The PDK used here is ASAP7 with modified .lib files: the timing, capacitance and power values were changed, while the .lef, .gds and wire RC files are unchanged. All results below are for the modified .lib, and differ from what the original PDK gives.

==> src/rtl/alu_pkg.sv <==
// rtl/alu_pkg.sv - shared encodings and defaults for the ALU control blocks
//
// Purpose : FSM state encoding and the default button debounce length,
//           shared by the operand loader and later ALU control blocks.
// Ports   : none (package)

package alu_pkg;

  // 2'b11 is deliberately left unencoded; FSMs recover from it to WAIT_A.
  typedef enum logic [1:0] {
    WAIT_A  = 2'b00,
    WAIT_B  = 2'b01,
    PRESENT = 2'b10
  } alu_state_e;

  localparam int DEFAULT_DEBOUNCE_CYCLES = 16;

endpackage

==> src/rtl/button_debouncer.sv <==
// rtl/button_debouncer.sv - two-flop synchronizer, debounce counter, rising-edge pulse
//
// Purpose : Turns a raw, asynchronous, bouncing active-high button into a
//           single-cycle pulse on each accepted 0->1 level change.
// Ports   : clk     - clock
//           rst_n   - asynchronous active-low reset
//           i_btn   - raw button input
//           o_pulse - one-cycle pulse after a debounced rising edge

module button_debouncer
  import alu_pkg::*;
#(
  parameter int DEBOUNCE_CYCLES = DEFAULT_DEBOUNCE_CYCLES
) (
  input  logic clk,
  input  logic rst_n,
  input  logic i_btn,
  output logic o_pulse
);

  // Counter only ever holds 0..DEBOUNCE_CYCLES-1, so it cannot wrap.
  localparam int CW = (DEBOUNCE_CYCLES > 2) ? $clog2(DEBOUNCE_CYCLES) : 1;
  localparam logic [CW-1:0] CNT_MAX = CW'(DEBOUNCE_CYCLES - 1);

  logic          r_sync1;
  logic          r_sync2;
  logic          r_level;
  logic          r_level_d;
  logic          r_pulse;
  logic [CW-1:0] r_cnt;

  always_ff @(posedge clk or negedge rst_n) begin
    if (!rst_n) begin
      r_sync1   <= 1'b0;
      r_sync2   <= 1'b0;
      r_level   <= 1'b0;
      r_level_d <= 1'b0;
      r_pulse   <= 1'b0;
      r_cnt     <= '0;
    end else begin
      r_sync1   <= i_btn;
      r_sync2   <= r_sync1;
      r_level_d <= r_level;
      // Registered edge detect: adds one cycle so capture lands on the
      // (DEBOUNCE_CYCLES+3)th edge after the button is first sampled high.
      r_pulse   <= r_level & ~r_level_d;
      if (r_sync2 == r_level) begin
        r_cnt <= '0;
      end else if (r_cnt == CNT_MAX) begin
        r_level <= r_sync2;
        r_cnt   <= '0;
      end else begin
        r_cnt <= r_cnt + CW'(1);
      end
    end
  end

  assign o_pulse = r_pulse;

endmodule

==> src/rtl/alu_operand_loader.sv <==
// rtl/alu_operand_loader.sv - captures two switch operands and presents them downstream
//
// Purpose : Load button captures sw_data into op_a, then op_b; the pair is
//           then held with op_valid until op_ready completes a handshake.
//           Clear button zeroes the operands and returns to WAIT_A.
// Ports   : clk, rst_n            - clock, asynchronous active-low reset
//           sw_data[7:0]          - operand value from switches
//           btn_load, btn_clear   - raw bouncing buttons
//           op_a, op_b [7:0]      - captured operands
//           op_valid / op_ready   - downstream handshake
//           state[1:0]            - current FSM state for LEDs

module alu_operand_loader
  import alu_pkg::*;
#(
  parameter int DEBOUNCE_CYCLES = DEFAULT_DEBOUNCE_CYCLES
) (
  input  logic       clk,
  input  logic       rst_n,
  input  logic [7:0] sw_data,
  input  logic       btn_load,
  input  logic       btn_clear,
  output logic [7:0] op_a,
  output logic [7:0] op_b,
  output logic       op_valid,
  input  logic       op_ready,
  output logic [1:0] state
);

  logic       w_load_pulse;
  logic       w_clear_pulse;

  alu_state_e r_state;
  alu_state_e w_state_nxt;
  logic [7:0] r_op_a;
  logic [7:0] r_op_b;
  logic [7:0] w_op_a_nxt;
  logic [7:0] w_op_b_nxt;
  logic       r_valid;
  logic       w_valid_nxt;

  button_debouncer #(.DEBOUNCE_CYCLES(DEBOUNCE_CYCLES)) u_load_db (
    .clk     (clk),
    .rst_n   (rst_n),
    .i_btn   (btn_load),
    .o_pulse (w_load_pulse)
  );

  button_debouncer #(.DEBOUNCE_CYCLES(DEBOUNCE_CYCLES)) u_clear_db (
    .clk     (clk),
    .rst_n   (rst_n),
    .i_btn   (btn_clear),
    .o_pulse (w_clear_pulse)
  );

  always_ff @(posedge clk or negedge rst_n) begin
    if (!rst_n) begin
      r_state <= WAIT_A;
      r_op_a  <= 8'h00;
      r_op_b  <= 8'h00;
      r_valid <= 1'b0;
    end else begin
      r_state <= w_state_nxt;
      r_op_a  <= w_op_a_nxt;
      r_op_b  <= w_op_b_nxt;
      r_valid <= w_valid_nxt;
    end
  end

  always_comb begin
    w_state_nxt = r_state;
    w_op_a_nxt  = r_op_a;
    w_op_b_nxt  = r_op_b;
    w_valid_nxt = r_valid;
    // Clear wins over load; with op_ready in PRESENT the transfer is
    // considered complete and the clear result is identical.
    if (w_clear_pulse) begin
      w_state_nxt = WAIT_A;
      w_op_a_nxt  = 8'h00;
      w_op_b_nxt  = 8'h00;
      w_valid_nxt = 1'b0;
    end else begin
      case (r_state)
        WAIT_A: begin
          if (w_load_pulse) begin
            w_op_a_nxt  = sw_data;
            w_state_nxt = WAIT_B;
          end
        end
        WAIT_B: begin
          if (w_load_pulse) begin
            w_op_b_nxt  = sw_data;
            w_state_nxt = PRESENT;
            w_valid_nxt = 1'b1;
          end
        end
        PRESENT: begin
          if (r_valid && op_ready) begin
            w_state_nxt = WAIT_A;
            w_valid_nxt = 1'b0;
          end
        end
        default: begin
          w_state_nxt = WAIT_A;
          w_valid_nxt = 1'b0;
        end
      endcase
    end
  end

  assign op_a     = r_op_a;
  assign op_b     = r_op_b;
  assign op_valid = r_valid;
  assign state    = r_state;

endmodule
==> config.mk <==
export PLATFORM = asap7
export DESIGN_NAME = alu_operand_loader
export DESIGN_NICKNAME = d
export VERILOG_FILES = /design/src/rtl/alu_pkg.sv /design/src/rtl/button_debouncer.sv /design/src/rtl/alu_operand_loader.sv
export SDC_FILE = /design/constraint.sdc
export NUM_CORES = 1
export LEC_CHECK = 0
export ABC_AREA = 1
export BUFFER_PORTS_ARGS = -buffer_cell BUFx3_ASAP7_75t_R
export CORE_ASPECT_RATIO = 1.4
export CORE_MARGIN = 1.2
export CORE_UTILIZATION = 35
export CORNER = TC
export CTS_BUF_LIST = BUFx16f_ASAP7_75t_R
export DETAILED_ROUTE_END_ITERATION = 8
export PLACE_DENSITY = 0.65
export SLEW_MARGIN = 20
export SYNTH_ARGS = -nofsm -noshare
export SYNTH_HDL_FRONTEND = slang
export SYNTH_SLANG_ARGS = --single-unit
export TC_NLDM_LIB_FILES = /design/modified/asap7sc7p5t_AO_RVT_TT_nldm_211120.lib /design/modified/asap7sc7p5t_INVBUF_RVT_TT_nldm_220122.lib /design/modified/asap7sc7p5t_OA_RVT_TT_nldm_211120.lib /design/modified/asap7sc7p5t_SIMPLE_RVT_TT_nldm_211120.lib /design/modified/asap7sc7p5t_SEQ_RVT_TT_nldm_220123.lib
export TNS_END_PERCENT = 5
==> constraint.sdc <==
# times in ps, capacitances in fF
create_clock -name clk -period 237 [get_ports clk]
set_clock_uncertainty 20 [all_clocks]
set_input_delay 11.85 -clock clk [delete_from_list [all_inputs] [get_ports clk]]
set_output_delay 11.85 -clock clk [all_outputs]
set_load 1 [all_outputs]
==> asap7_excerpts/config.mk <==
# Some lines of asap7/config.mk
# The design's config.mk overrides what is set with ?=.
export DONT_USE_CELLS          = *x1p*_ASAP7* *xp*_ASAP7*
export DONT_USE_CELLS          += SDF* ICG*
export PLACE_DENSITY ?= 0.60
export MIN_ROUTING_LAYER       ?= M2
export MIN_CLK_ROUTING_LAYER   ?= M4
export MAX_ROUTING_LAYER       ?= M7
==> asap7_excerpts/tech.lef <==
# Some lines of asap7/lef/asap7_tech_1x_201209.lef
LAYER M2
  TYPE ROUTING ;
  DIRECTION HORIZONTAL ;
  WIDTH 0.018 ;
  PITCH 0.045 0.036 ;
END M2
LAYER M3
  TYPE ROUTING ;
  DIRECTION VERTICAL ;
  PITCH 0.036 ;
  WIDTH 0.018 ;
END M3
LAYER M4
  TYPE ROUTING ;
  DIRECTION HORIZONTAL ;
  PITCH 0.048 ;
  WIDTH 0.024 ;
END M4
LAYER M5
  TYPE ROUTING ;
  DIRECTION VERTICAL ;
  PITCH 0.048 ;
  WIDTH 0.024 ;
END M5
LAYER M6
  TYPE ROUTING ;
  DIRECTION HORIZONTAL ;
  PITCH 0.064 ;
  WIDTH 0.032 ;
END M6
LAYER M7
  TYPE ROUTING ;
  DIRECTION VERTICAL ;
  PITCH 0.064 ;
  WIDTH 0.032 ;
  TYPE ROUTING ;
  DIRECTION VERTICAL ;
END M7
# Some lines of asap7/lef/asap7sc7p5t_28_R_1x_220121a.lef
SITE asap7sc7p5t
  CLASS CORE ;
  SIZE 0.054 BY 0.270 ;
END asap7sc7p5t
==> asap7_excerpts/setRC.tcl <==
# Some lines of asap7/setRC.tcl
# kohm/um and fF/um, for estimates until the routed wires are extracted.
set_layer_rc -layer M2 -resistance 4.62311E-02 -capacitance 1.84542E-01
set_layer_rc -layer M3 -resistance 3.63251E-02 -capacitance 1.53955E-01
set_layer_rc -layer M4 -resistance 2.03083E-02 -capacitance 1.89434E-01
set_layer_rc -layer M5 -resistance 1.93005E-02 -capacitance 1.71593E-01
set_layer_rc -layer M6 -resistance 1.18619E-02 -capacitance 1.76146E-01
set_layer_rc -layer M7 -resistance 1.25311E-02 -capacitance 1.47030E-01
set_wire_rc -signal -resistance 3.23151E-02 -capacitance 1.73323E-01
set_wire_rc -clock -resistance 5.13971E-02 -capacitance 1.44549E-01
==> asap7_excerpts/modified/cells.lib <==
/* modified .lib: these are not the original PDK's values */
/* Excerpt of the modified library that the flow read. It holds, for a selection of cell families,
   the type with the most total area after synthesis of run 1. Some cells of the worst setup path
   after layout of run 1 are included. Some of that path's arcs have their delay table, with only
   the index points near the path's slews and loads. Further tables are examples, with their first
   few index points only. All files have the units and conditions of the first. Everything else is
   left out. */
/* /design/modified/asap7sc7p5t_AO_RVT_TT_nldm_211120.lib (modified) */
library (asap7sc7p5t_AO_RVT_TT_nldm_211120) {
  delay_model : table_lookup;
  capacitive_load_unit (1,ff);
  leakage_power_unit : "1pW";
  time_unit : "1ps";
  voltage_unit : "1V";
  nom_voltage : 0.7;
  lu_table_template (delay_template_7x7_x1) {
    variable_1 : input_net_transition;
    variable_2 : total_output_net_capacitance;
  }
  cell (AO21x1_ASAP7_75t_R) {
    area : 0.08748;
    leakage_power () {
      value : 167.44;
    }
    pin (Y) {
      direction : output;
      function : "(A1 * A2) + (B)";
      timing () {
        related_pin : "A1";
        timing_sense : positive_unate;
        timing_type : combinational;
        cell_rise (delay_template_7x7_x1) {
          index_1 ("5, 10");
          index_2 ("0.72, 1.44, 2.88");
          values ( \
            "16.9968, 20.3328, 26.3947", \
            "18.1262, 21.4606, 27.5169" \
          );
        }
      }
    }
    pin (A1) {
      direction : input;
      capacitance : 0.528224;
      rise_capacitance : 0.528224;
      fall_capacitance : 0.520105;
    }
    pin (A2) {
      direction : input;
      capacitance : 0.541519;
      rise_capacitance : 0.541519;
      fall_capacitance : 0.541129;
    }
    pin (B) {
      direction : input;
      capacitance : 0.5422;
      rise_capacitance : 0.536284;
      fall_capacitance : 0.5422;
    }
  }
}
/* /design/modified/asap7sc7p5t_INVBUF_RVT_TT_nldm_220122.lib (modified) */
library (asap7sc7p5t_INVBUF_RVT_TT_nldm_211120) {
  lu_table_template (delay_template_7x7_x1) {
    variable_1 : input_net_transition;
    variable_2 : total_output_net_capacitance;
  }
  power_lut_template (power_template_7x7_x1) {
    variable_1 : input_transition_time;
    variable_2 : total_output_net_capacitance;
  }
  cell (BUFx6f_ASAP7_75t_R) {
    area : 0.1458;
    leakage_power () {
      value : 482.941;
    }
    pin (Y) {
      direction : output;
      function : "A";
      timing () {
        related_pin : "A";
        timing_sense : positive_unate;
        timing_type : combinational;
        cell_rise (delay_template_7x7_x1) {
          index_1 ("20, 40, 80");
          index_2 ("5.76, 11.52, 23.04");
          values ( \
            "21.0256, 25.0544, 32.597", \
            "25.8312, 29.9043, 37.4845", \
            "32.3989, 36.5429, 44.1329" \
          );
        }
        cell_fall (delay_template_7x7_x1) {
          index_1 ("10, 20, 40");
          index_2 ("11.52, 23.04, 46.08");
          values ( \
            "22.5184, 28.9038, 41.087", \
            "25.8844, 32.2546, 44.4199", \
            "31.8259, 38.2484, 50.3977" \
          );
        }
      }
    }
    pin (A) {
      direction : input;
      capacitance : 0.82998;
      rise_capacitance : 0.829166;
      fall_capacitance : 0.82998;
    }
  }
  cell (INVx1_ASAP7_75t_R) {
    area : 0.04374;
    leakage_power () {
      value : 94.6438;
    }
    pin (Y) {
      direction : output;
      function : "!A";
      timing () {
        related_pin : "A";
        timing_sense : negative_unate;
        timing_type : combinational;
        cell_rise (delay_template_7x7_x1) {
          index_1 ("20, 40");
          index_2 ("0.72, 1.44, 2.88");
          values ( \
            "9.50642, 12.5203, 17.355", \
            "12.8657, 16.9729, 23.1536" \
          );
        }
      }
      internal_power () {
        related_pin : "A";
        rise_power (power_template_7x7_x1) {
          index_1 ("5, 10");
          index_2 ("0.72, 1.44");
          values ( \
            "0.0887505, 0.0910726", \
            "0.084853, 0.0870437" \
          );
        }
      }
    }
    pin (A) {
      direction : input;
      capacitance : 0.477345;
      rise_capacitance : 0.477345;
      fall_capacitance : 0.477128;
    }
  }
}
/* /design/modified/asap7sc7p5t_OA_RVT_TT_nldm_211120.lib (modified) */
library (asap7sc7p5t_OA_RVT_TT_nldm_211120) {
  lu_table_template (delay_template_7x7_x1) {
    variable_1 : input_net_transition;
    variable_2 : total_output_net_capacitance;
  }
  cell (OAI21x1_ASAP7_75t_R) {
    area : 0.11664;
    leakage_power () {
      value : 149.891;
    }
    pin (Y) {
      direction : output;
      function : "(!A1 * !A2) + (!B)";
      timing () {
        related_pin : "A1";
        timing_sense : negative_unate;
        timing_type : combinational;
        cell_rise (delay_template_7x7_x1) {
          index_1 ("5, 10");
          index_2 ("0.72, 1.44");
          values ( \
            "10.4349, 13.3132", \
            "11.9671, 14.8743" \
          );
        }
      }
    }
    pin (A1) {
      direction : input;
      capacitance : 1.07903;
      rise_capacitance : 1.07903;
      fall_capacitance : 1.06414;
    }
    pin (A2) {
      direction : input;
      capacitance : 0.923922;
      rise_capacitance : 0.923922;
      fall_capacitance : 0.923849;
    }
    pin (B) {
      direction : input;
      capacitance : 1.21317;
      rise_capacitance : 1.21109;
      fall_capacitance : 1.21317;
    }
  }
}
/* /design/modified/asap7sc7p5t_SIMPLE_RVT_TT_nldm_211120.lib (modified) */
library (asap7sc7p5t_SIMPLE_RVT_TT_nldm_211120) {
  lu_table_template (delay_template_7x7_x1) {
    variable_1 : input_net_transition;
    variable_2 : total_output_net_capacitance;
  }
  power_lut_template (power_template_7x7_x1) {
    variable_1 : input_transition_time;
    variable_2 : total_output_net_capacitance;
  }
  cell (AND2x2_ASAP7_75t_R) {
    area : 0.08748;
    leakage_power () {
      value : 178.245;
    }
    pin (Y) {
      direction : output;
      function : "(A * B)";
      timing () {
        related_pin : "A";
        timing_sense : positive_unate;
        timing_type : combinational;
        cell_rise (delay_template_7x7_x1) {
          index_1 ("5, 10");
          index_2 ("1.44, 2.88");
          values ( \
            "20.2102, 23.937", \
            "21.47, 25.1856" \
          );
        }
      }
    }
    pin (A) {
      direction : input;
      capacitance : 0.473659;
      rise_capacitance : 0.473659;
      fall_capacitance : 0.460701;
    }
    pin (B) {
      direction : input;
      capacitance : 0.515796;
      rise_capacitance : 0.515504;
      fall_capacitance : 0.515796;
    }
  }
  cell (NAND2x1_ASAP7_75t_R) {
    area : 0.08748;
    leakage_power () {
      value : 180.646;
    }
    pin (Y) {
      direction : output;
      function : "(!A) + (!B)";
      timing () {
        related_pin : "B";
        timing_sense : negative_unate;
        timing_type : combinational;
        cell_fall (delay_template_7x7_x1) {
          index_1 ("10, 20");
          index_2 ("0.72, 1.44");
          values ( \
            "5.53774, 6.98666", \
            "6.94674, 8.91398" \
          );
        }
      }
      internal_power () {
        related_pin : "B";
        rise_power (power_template_7x7_x1) {
          index_1 ("5, 10, 20");
          index_2 ("0.72, 1.44");
          values ( \
            "0.122154, 0.127013", \
            "0.117348, 0.121155", \
            "0.112594, 0.115491" \
          );
        }
      }
    }
    pin (A) {
      direction : input;
      capacitance : 0.712932;
      rise_capacitance : 0.712932;
      fall_capacitance : 0.686859;
    }
    pin (B) {
      direction : input;
      capacitance : 0.713038;
      rise_capacitance : 0.711967;
      fall_capacitance : 0.713038;
    }
  }
  cell (NAND3x1_ASAP7_75t_R) {
    area : 0.16038;
    pin (Y) {
      direction : output;
      function : "(!A) + (!B) + (!C)";
      timing () {
        related_pin : "B";
        timing_sense : negative_unate;
        timing_type : combinational;
        cell_rise (delay_template_7x7_x1) {
          index_1 ("10, 20");
          index_2 ("0.72, 1.44, 2.88");
          values ( \
            "9.4875, 11.555, 15.5615", \
            "11.928, 14.006, 17.9895" \
          );
        }
      }
    }
    pin (A) {
      direction : input;
      capacitance : 0.931378;
      rise_capacitance : 0.930593;
      fall_capacitance : 0.931378;
    }
    pin (B) {
      direction : input;
      capacitance : 0.907438;
      rise_capacitance : 0.907438;
      fall_capacitance : 0.869162;
    }
    pin (C) {
      direction : input;
      capacitance : 0.86976;
      rise_capacitance : 0.86976;
      fall_capacitance : 0.82787;
    }
  }
  cell (NOR3x1_ASAP7_75t_R) {
    area : 0.16038;
    leakage_power () {
      value : 119.918;
    }
    pin (Y) {
      direction : output;
      function : "(!A * !B * !C)";
      timing () {
        related_pin : "A";
        timing_sense : negative_unate;
        timing_type : combinational;
        cell_rise (delay_template_7x7_x1) {
          index_1 ("5, 10, 20");
          index_2 ("0.72, 1.44");
          values ( \
            "7.69721, 10.2069", \
            "8.82848, 11.4078", \
            "10.8418, 13.808" \
          );
        }
      }
    }
    pin (A) {
      direction : input;
      capacitance : 1.11846;
      rise_capacitance : 1.11846;
      fall_capacitance : 1.11585;
    }
    pin (B) {
      direction : input;
      capacitance : 1.08648;
      rise_capacitance : 1.04292;
      fall_capacitance : 1.08648;
    }
    pin (C) {
      direction : input;
      capacitance : 1.04992;
      rise_capacitance : 1.00177;
      fall_capacitance : 1.04992;
    }
  }
  cell (OR3x1_ASAP7_75t_R) {
    area : 0.08748;
    leakage_power () {
      value : 107.677;
    }
    pin (Y) {
      direction : output;
      function : "(A) + (B) + (C)";
      timing () {
        related_pin : "A";
        timing_sense : positive_unate;
        timing_type : combinational;
        cell_rise (delay_template_7x7_x1) {
          index_1 ("5, 10, 20");
          index_2 ("0.72, 1.44");
          values ( \
            "13.3047, 16.365", \
            "14.9804, 18.0349", \
            "17.8554, 20.9173" \
          );
        }
      }
    }
    pin (A) {
      direction : input;
      capacitance : 0.437717;
      rise_capacitance : 0.437717;
      fall_capacitance : 0.436165;
    }
    pin (B) {
      direction : input;
      capacitance : 0.409266;
      rise_capacitance : 0.40089;
      fall_capacitance : 0.409266;
    }
    pin (C) {
      direction : input;
      capacitance : 0.409478;
      rise_capacitance : 0.40032;
      fall_capacitance : 0.409478;
    }
  }
  cell (TIEHIx1_ASAP7_75t_R) {
    area : 0.04374;
    leakage_power () {
      value : 1.37663;
    }
    pin (H) {
      direction : output;
      function : "1";
    }
  }
  cell (XNOR2x2_ASAP7_75t_R) {
    area : 0.16038;
    leakage_power () {
      value : 316.96;
    }
    pin (Y) {
      direction : output;
      function : "(A * B) + (!A * !B)";
      timing () {
        related_pin : "A";
        timing_sense : positive_unate;
        timing_type : combinational;
        when : "B";
        cell_rise (delay_template_7x7_x1) {
          index_1 ("5, 10, 20");
          index_2 ("1.44, 2.88, 5.76");
          values ( \
            "28.8239, 33.6883, 42.0421", \
            "30.3436, 35.2075, 43.5629", \
            "33.3028, 38.1505, 46.4748" \
          );
        }
      }
    }
    pin (A) {
      direction : input;
      capacitance : 0.758671;
      rise_capacitance : 0.755347;
      fall_capacitance : 0.758671;
    }
    pin (B) {
      direction : input;
      capacitance : 0.733471;
      rise_capacitance : 0.733471;
      fall_capacitance : 0.651901;
    }
  }
}
/* /design/modified/asap7sc7p5t_SEQ_RVT_TT_nldm_220123.lib (modified) */
library (asap7sc7p5t_SEQ_RVT_TT_nldm_220123) {
  lu_table_template (delay_template_7x7) {
    variable_1 : input_net_transition;
    variable_2 : total_output_net_capacitance;
  }
  power_lut_template (passive_power_template_7x1) {
    variable_1 : input_transition_time;
  }
  cell (DFFASRHQNx1_ASAP7_75t_R) {
    area : 0.37908;
    leakage_power () {
      value : 343.38;
    }
    pin (QN) {
      direction : output;
      function : "IQN";
      timing () {
        related_pin : "CLK";
        timing_sense : non_unate;
        timing_type : rising_edge;
        cell_rise (delay_template_7x7) {
          index_1 ("5, 10");
          index_2 ("0.72, 1.44");
          values ( \
            "62.5689, 68.8966", \
            "64.6731, 70.9986" \
          );
        }
      }
    }
    pin (CLK) {
      direction : input;
      capacitance : 0.3194;
      rise_capacitance : 0.3194;
      fall_capacitance : 0.318156;
      internal_power () {
        when : "(!D * !RESETN * !SETN * !QN)";
        rise_power (passive_power_template_7x1) {
          index_1 ("5, 10, 20");
          values ( \
            "0.157538, 0.155824, 0.152945" \
          );
        }
      }
    }
    pin (D) {
      direction : input;
      capacitance : 0.387559;
      rise_capacitance : 0.387559;
      fall_capacitance : 0.385541;
    }
    pin (RESETN) {
      direction : input;
      capacitance : 0.510455;
      rise_capacitance : 0.510455;
      fall_capacitance : 0.508754;
    }
    pin (SETN) {
      direction : input;
      capacitance : 0.74482;
      rise_capacitance : 0.743296;
      fall_capacitance : 0.74482;
    }
    ff (IQN,IQNN) {
      clear : "!SETN";
      clocked_on : "CLK";
      next_state : "!D";
      preset : "!RESETN";
    }
  }
}
The following results are with the modified .lib, not the original.
# Use of the excerpt's cells after synthesis of run 1
[synth_cell_usage]
columns = ["cell_type", "count", "total_area_um2"]
rows = [
  ["DFFASRHQNx1", 37, 14.026],
  ["NAND2x1", 40, 3.499],
  ["NAND3x1", 13, 2.085],
  ["INVx1", 44, 1.925],
  ["OAI21x1", 11, 1.283],
  ["AO21x1", 8, 0.700],
  ["NOR3x1", 4, 0.642],
  ["BUFx6f", 3, 0.437],
  ["XNOR2x2", 2, 0.321],
  ["AND2x2", 2, 0.175],
  ["OR3x1", 1, 0.087],
  ["TIEHIx1", 1, 0.044],
  ["types not in the excerpt (7)", 12, 1.545],
  ["all cells", 178, 26.769],
]

# Cell delays on the worst setup path of the routed design of run 1
# With extracted wires. A load is pins plus wire; the timer also models wire resistance, so a delay can differ from the table's value at that load.
[layout_launch]
path_type = "register to register"
launch_clock_arrival_ps = 34.0
[layout_path_arcs]
columns = ["cell_type", "arc", "edge_in_out", "input_wire_delay_ps", "input_slew_ps", "load_fF", "arc_delay_ps"]
rows = [
  ["DFFASRHQNx1", "CLK to QN", "rise to rise", 0.0, 8.1, 0.84, 65.0],
  ["BUFx6f", "A to Y", "rise to rise", 0.0, 24.3, 11.98, 25.6],
  ["NAND2x1", "A to Y", "rise to fall", 1.6, 22.5, 0.84, 7.7],
  ["BUFx6f", "A to Y", "fall to fall", 0.0, 10.1, 13.59, 22.1],
  ["INVx1", "A to Y", "fall to rise", 0.6, 21.5, 0.84, 10.2],
  ["NAND2x1", "A to Y", "rise to fall", 0.1, 11.2, 2.33, 9.3],
  ["NAND3x1", "B to Y", "fall to rise", 0.1, 12.4, 0.77, 10.2],
  ["NAND2x1", "B to Y", "rise to fall", 0.1, 13.1, 0.77, 6.1],
  ["NAND2x1", "B to Y", "fall to rise", 0.1, 6.6, 0.43, 5.3],
]
[layout_capture]
arrival_time_ps = 198.1
required_time_ps = 231.2
slack_ps = 33.1

The following results are with the modified .lib, not the original.
==> summary.txt, run 1 <==
Outcome
  – Status: finished, final reports clean

Placed design
  – I/O Buffers: 31
  – Detailed placer's ending HPWL: 299 um
  – Pre-CTS worst setup slack: between 30 and 40 ps
  – Final GP Congestion: ~0.51

Critical path
  – Crit. End Element: flip-flop
  – Crit Path Class: reg -> reg
  – Worst setup path start: u_clear_db.o_pulse
  – Launching point of the worst reg2reg path: u_clear_db.o_pulse
  – Number of cells traversed by the worst register-to-register path: 8
  – Arrival time at the worst endpoint: approximately 200 ps
  – Destination of the critical timing path: op_valid
  – Slowest cell on crit path: DFFASRHQNx1
  – Element type at the critical path start: flip-flop
  – Library cell appearing most often on the critical path: NAND2x1
  – Slowest stage delay, CP: 65 ps
  – Reg-to-Reg End: op_valid
  – Critical path fanouts, max: 17
  – Register-to-register setup slack: 33 ps
  – Req. time, crit path: 231 ps
  – Sequence of cells on the critical path: BUFx6f, NAND2x1, BUFx6f, INVx1, NAND2x1, NAND3x1, NAND2x1, NAND2x1

Floorplanning
  – Die outline height: 12.7 um
  – Placeable Area: 73.4 um^2
  – Site row count: 37
  – I/O pin total: 32
  – Die extent in x: 9.79 um
  – Initial Utilization: 36.5%
  – Total Die Area: 125 um^2

Pwr
  – Share of total power in combinational logic: 11.8%
  – Net switching power figure: 0.0734 mW
  – Internal power of the cells: 0.194 mW
  – Switching power as a share of total power: 27.4%
  – Clock share of power: 54.1%
  – Pwr dens: 7450 nW/um^2
  – Leak: 39.1 nW
  – Worst voltage drop across the vdd grid: 0.00273 V
  – Seq pwr share: 34.1%

Routing
  – Routed via count: 1,583
  – Aggregate routed wire length: ~380 um
  – Vias per Instance: 4.60
  – Length of the first detailed-routing pass in iterations: 2
  – DRC errors left: 0
  – Post-route antenna net violation count: 0
  – DR WL/cell: 1.11 um
  – DR iter-0 viols: 46

Synthesis
  – Count of warnings emitted by yosys: 1
  – Number of flip-flops and latches in the synthesized netlist: 37
  – Synthesized instance count: 178
  – Number of different library cells in the post-synthesis netlist: 19
  – Fraction of the yosys area taken by sequential cells: 52.4%
  – Synthesized area divided by synthesized cell count: 0.150 um^2
  – Synthesized cell area: 26.8 um^2

STA
  – RSZ-0062 raised after global routing: no
  – Total Neg Setup Slack: 0 ps
  – Slew Viols, Final: 0
  – Tightest slew margin relative to the limit: between 60% and 70%
  – Number of failing setup endpoints in the final timing report: 0
  – Final critical path time including I/O delays and setup: 204 ps
  – Worst hold margin: around 0.13 ps
  – Number of failing hold endpoints at the final stage: 0
  – Post-layout worst setup margin: 33.1 ps
  – Max Clock Freq: 4.90 GHz
  – Tightest Pin Transition: 113 ps
  – Share of the clock period used by the worst path: between 80% and 90%

Final layout
  – Leading cell type in the layout, fill and taps excluded: INVx1
  – Leading cell types in the layout, fill and taps excluded: INVx1, NAND2x1, DFFASRHQNx1, TIEHIx1, BUFx3
  – Area grow syn2layout: 34.3%
  – Fraction of final layout cells sized beyond drive strength 1: around a quarter
  – Final #Nets: 283
  – Number of antenna repair diodes: 0

Clock network
  – Number of buffers on the longest clock path: 2
  – Clock-pin slew of the registers on the worst-case setup and hold paths: approximately 8.4 ps
  – Post-CTS Resized: 0
  – Clock tree from TritonCTS: done
  – TritonCTS sink count: 37
  – Clock latency on the worst-skew pair: around 35 ps
  – # Post-CTS Setup Buffers: 0
  – CTS root buffer: BUFx16f
  – H-tree depth: 2
  – Number of buffers created by CTS: 5

Global routing
  – Global Route Usage Sum: ~4.2%
  – First-pass GRT wire length: 684 um
  – Overflow left after global routing: 0
  – Largest net degree at the start of global routing: 38
  – Number of global-route vias before repair: around 1,600

Min path
  – Class of the tightest hold or removal check: in -> reg

Run
  – Number of max-cap violations: 0
[area by class of cell]
type | count | area [um^2]
fillers | 375 | 37.4
flip-flops and latches | 37 | 14.0
multi-input cells | 90 | 9.93
repair buffers | 53 | 4.46
well taps | 74 | 2.16
inverters | 46 | 2.07
tie cells | 37 | 1.62
clock buffers | 5 | 1.60
clock inverters | 2 | 0.0875
[synthesized netlist by cell type]
cell type,count,share of area [%]
AND2x2,2,0.65
AO21x1,8,2.6
BUFx12f,1,0.98
BUFx6f,3,1.6
DFFASRHQNx1,37,52
INVx1,44,7.2
INVx2,1,0.22
INVx4,1,0.33
NAND2x1,40,13
NAND2x2,3,1.6
NAND3x1,13,7.8
NOR2x1,2,0.65
NOR3x1,4,2.4
OA21x2,2,0.76
OAI21x1,11,4.8
OR3x1,1,0.33
TIEHIx1,1,0.16
XNOR2x2,2,1.2
XOR2x2,2,1.2
[sequential cells by signal (all words and copies together) (netlist names)]
| name | flops |
|---|---|
| u_clear_db.r_sync1 | 1 |
| u_load_db.r_sync2 | 1 |
| u_load_db.r_cnt | 4 |
| op_a | 8 |
| u_load_db.r_level | 1 |
| u_load_db.r_sync1 | 1 |
| op_b | 8 |
| u_clear_db.r_level_d | 1 |
| u_clear_db.r_sync2 | 1 |
| u_clear_db.r_cnt | 4 |
| u_load_db.r_level_d | 1 |
| op_valid | 1 |
| u_clear_db.o_pulse | 1 |
| u_clear_db.r_level | 1 |
| state | 2 |
| u_load_db.o_pulse | 1 |
[logic make-up after synthesis]
logic type	Yosys count	share of synthesized area, %
buffers and inverters	50	10.3
other	1	0.163
AO/OA/AOI/OAI	21	8.17
XOR/XNOR	4	2.40
flip-flops	37	52.4
AND/OR/NAND/NOR	65	26.5
[metrics by stage]
step	area, um^2	instances	total power, mW	util, %
after floorplan	28.3	214	0.110	-
after global placement	32.8	317	0.121	44.7
after detailed placement	32.8	317	0.121	44.7
after CTS	36.0	344	0.272	49.0
after global routing	36.0	344	0.280	49.0
final	36.0	344	0.268	49.0
[worst min-delay path by stage]
stage | startpoint | to | slack (ps) | depth (start not counted)
floorplan | rst_n | op_a[0] | -34 | 0
global placement | btn_load | u_load_db.r_sync1 | -7 | 1
detailed placement | btn_load | u_load_db.r_sync1 | -7 | 1
CTS | sw_data[4] | op_a[4] | 0.06 | 6
global route | sw_data[1] | op_b[1] | 0.6 | 6
finish | sw_data[2] | op_b[2] | 0.1 | 6
[repair_timing]
action	in CTS	in global routing
setup endpoints to repair	0	0
hold buffers	20	0
endpoints found under the hold margin	57	0
[power groups by stage]
| stage | Clock (mW) | Combinational, mW | Sequential [mW] |
|---|---|---|---|
| global placement | 0 | 0.0282 | 0.0924 |
| detailed placement | 0 | 0.0282 | 0.0925 |
| global route | 0.154 | 0.0345 | 0.0919 |
| floorplan | 0 | 0.0183 | 0.0918 |
| finish | 0.145 | 0.0316 | 0.0913 |
| CTS | 0.149 | 0.0319 | 0.0914 |
[metal layers]
metal	wire length, um	vias up	global-route usage (%)
M5	22	0	2.08
M4	28	23	1.72
M6	0	0	0
M3	197	73	8.73
M2	135	820	8.07
M1	-	667	-
M7	0	-	0
[critical path: cells and delay by family, from the launching register on]
kind | cells | cell delay [ps]
flops | 1 | 65
buf+inv | 3 | 58
simple gates | 5 | 39
Power figures use the tool's default switching activity.
==> inputs of run 2 (changes only) <==
--- a/config.mk
+++ b/config.mk
@@ -13,7 +13,7 @@
 export CORNER = TC
 export CTS_BUF_LIST = BUFx16f_ASAP7_75t_R
 export DETAILED_ROUTE_END_ITERATION = 8
-export PLACE_DENSITY = 0.65
+export HOLD_SLACK_MARGIN = 12.0
 export SLEW_MARGIN = 20
 export SYNTH_ARGS = -nofsm -noshare
 export SYNTH_HDL_FRONTEND = slang
The following results are with the modified .lib, not the original.
==> run 2 against run 1 <==
Via count grew 2.2%; combinational power grew 6%; core utilization grew 1.1 points; power rose by 1.4%; sequential cell count unchanged; final cell count rose by 3.2%; worst setup slack lost 2.0 ps; routed wire length grew 2.9%; sequential power is essentially flat; global-route usage hardly changed; first-iteration DRC count fell by 72%; critical path type unchanged; critical endpoint unchanged; largest power group unchanged; highest routed layer unchanged.
==> summary.txt, run 2 (same netlist as run 1, synthesis figures left out) <==
Outcome
  – Status: finished, final reports clean

Min path
  – Min-Delay Endpoint: op_a[0]
  – Class of the tightest hold or removal check: in -> reg
  – HP Start: sw_data[0]
  – Worst Hold Depth: 7

Critical path
  – Slowest stage delay, CP: 67 ps
  – Crit Path Class: reg -> reg
  – Library cell appearing most often on the critical path: NAND2x1
  – Number of cells traversed by the worst register-to-register path: 8
  – Req. time, crit path: 231 ps
  – Critical path fanouts, max: 17
  – Sequence of cells on the critical path: BUFx6f, NAND2x1, BUFx6f, INVx1, NAND2x1, NAND3x1, NAND2x1, NAND2x1
  – Reg-to-Reg End: op_valid
  – Slowest cell on crit path: DFFASRHQNx1
  – Crit. End Element: flip-flop
  – Arrival time at the worst endpoint: 200 ps
  – Register-to-register setup slack: 31 ps
  – Element type at the critical path start: flip-flop
  – Launching point of the worst reg2reg path: u_clear_db.o_pulse

Routing
  – DR iter-0 viols: 13
  – Routed via count: 1,618
  – Post-route antenna net violation count: 0
  – Length of the first detailed-routing pass in iterations: 2
  – DR WL/cell: 1.11 um
  – Aggregate routed wire length: between 300 and 400 um
  – DRC errors left: 0
  – Vias per Instance: 4.56

STA
  – Final critical path time including I/O delays and setup: ~200 ps
  – Number of failing setup endpoints in the final timing report: 0
  – Number of failing hold endpoints at the final stage: 0
  – Tightest slew margin relative to the limit: 64.6%
  – Total Neg Setup Slack: 0 ps
  – RSZ-0062 raised after global routing: no
  – Max Clock Freq: 4.86 GHz
  – Tightest Pin Transition: 113 ps
  – Share of the clock period used by the worst path: 86.9%
  – Slew Viols, Final: 0
  – Post-layout worst setup margin: 31.1 ps
  – Worst hold margin: about 16 ps

Pwr
  – Worst voltage drop across the vdd grid: 0.00261 V
  – Share of total power in combinational logic: roughly an eighth
  – Net switching power figure: 0.0757 mW
  – Leak: 40.1 nW
  – Pwr dens: 7390 nW/um^2
  – Internal power of the cells: 0.196 mW
  – Switching power as a share of total power: 27.9%
  – Clock share of power: a little over half
  – Sum of internal, switching and leakage power: 0.272 mW
  – Seq pwr share: 33.6%

Clock network
  – # Post-CTS Setup Buffers: 0
  – H-tree depth: 2
  – Number of buffers created by CTS: 5
  – Number of buffers on the longest clock path: 2
  – Clock latency on the worst-skew pair: 35 ps
  – Clock tree from TritonCTS: done
  – CTS root buffer: BUFx16f
  – Clock-pin slew of the registers on the worst-case setup and hold paths: 8 ps
  – TritonCTS sink count: 37

Floorplanning
  – Placeable Area: 73.4 um^2
  – Initial Utilization: 36.5%
  – Die extent in x: 9.79 um
  – I/O pin total: 32
  – Site row count: 37
  – Die outline height: 12.7 um
  – Total Die Area: around 120 um^2

Placed design
  – Final GP Congestion: 0.512
  – Pre-CTS worst setup slack: roughly 30 ps
  – Detailed placer's ending HPWL: 295 um
  – I/O Buffers: 31

Global routing
  – Overflow left after global routing: 0
  – Number of global-route vias before repair: 1,665
  – Largest net degree at the start of global routing: 38
  – First-pass GRT wire length: 700 um
  – Global Route Usage Sum: 4.23%

Run
  – Number of max-cap violations: 0

Final layout
  – Number of antenna repair diodes: 0
  – Footprint of the multi-input gates: 9.93 um^2
  – Fraction of final layout cells sized beyond drive strength 1: 29.2%
  – Area grow syn2layout: 37.3%
  – Leading cell type in the layout, fill and taps excluded: INVx1
  – Sequential cell area: approximately 14 um^2
  – Final #Nets: 294
  – Count of fill cells added during filler insertion: 387
  – Leading cell types in the layout, fill and taps excluded: INVx1, NAND2x1, DFFASRHQNx1, TIEHIx1
[run 2: cell types whose count changed in the layout (fill, tap and decap cells not counted), sizes merged]
cell	before	now
BUF	58	69
[run 2: worst max path at each step]
| stage | from | to | slack, ps | cells after the start |
|---|---|---|---|---|
| 6_report | u_clear_db.o_pulse | op_valid | 31 | 8 |
| 5_1_grt | u_clear_db.o_pulse | op_valid | 24 | 8 |
| 4_1_cts | u_clear_db.o_pulse | op_valid | 29 | 8 |
| 3_5_place_dp | u_clear_db.o_pulse | op_valid | 30 | 8 |
| 3_3_place_gp | state[0] | op_a[7] | 33 | 3 |
| 2_1_floorplan | state[0] | op_a[0] | 28 | 4 |
[run 2: final cells by class]
| type | instances | area share (%) |
|---|---|---|
| clock buffers | 5 | 4.36 |
| clock inverters | 2 | 0.238 |
| inverters | 46 | 5.63 |
| multi-input cells | 90 | 27.0 |
| flip-flops and latches | 37 | 38.2 |
| well taps | 74 | 5.87 |
| tie cells | 37 | 4.40 |
| repair buffers | 64 | 14.3 |
[run 2: what timing repair did]
action | CTS | global route
resized for setup | 0 | 0
endpoints found under the hold margin | 57 | 0
hold buffers | 31 | 0
[run 2: critical path, delay by kind of cell (launching register included)]
family | cells | cell delay, ps
buffers and inverters | 3 | 59
and+or+nand+nor | 5 | 39
DFF | 1 | 67
[run 2: metrics by stage]
stage / utilization, % / cell area, um^2 / instances
finish: 50.1 / 36.8 / 355
global route: 50.1 / 36.8 / 355
CTS: 50.1 / 36.8 / 355
detailed placement: 44.7 / 32.8 / 317
global placement: 44.7 / 32.8 / 317
floorplan: - / 28.3 / 214
[run 2: power groups by stage]
stage	combinational [mW]	clock, mW	sequential, mW
final	0.0336	0.147	0.0912
after detailed placement	0.0282	0	0.0925
after floorplan	0.0183	0	0.0918
after global routing	0.0363	0.157	0.0917
after global placement	0.0281	0	0.0924
after CTS	0.0338	0.150	0.0913
[run 2: per-layer routing]
| metal | up-vias | global-route usage [%] | wire (um) |
|---|---|---|---|
| M6 | 0 | 0 | 0 |
| M3 | 46 | 9.19 | 211 |
| M4 | 24 | 1.34 | 13 |
| M1 | 689 | - | - |
| M5 | 0 | 1.95 | 16 |
| M7 | - | 0 | 0 |
| M2 | 859 | 8.09 | 151 |
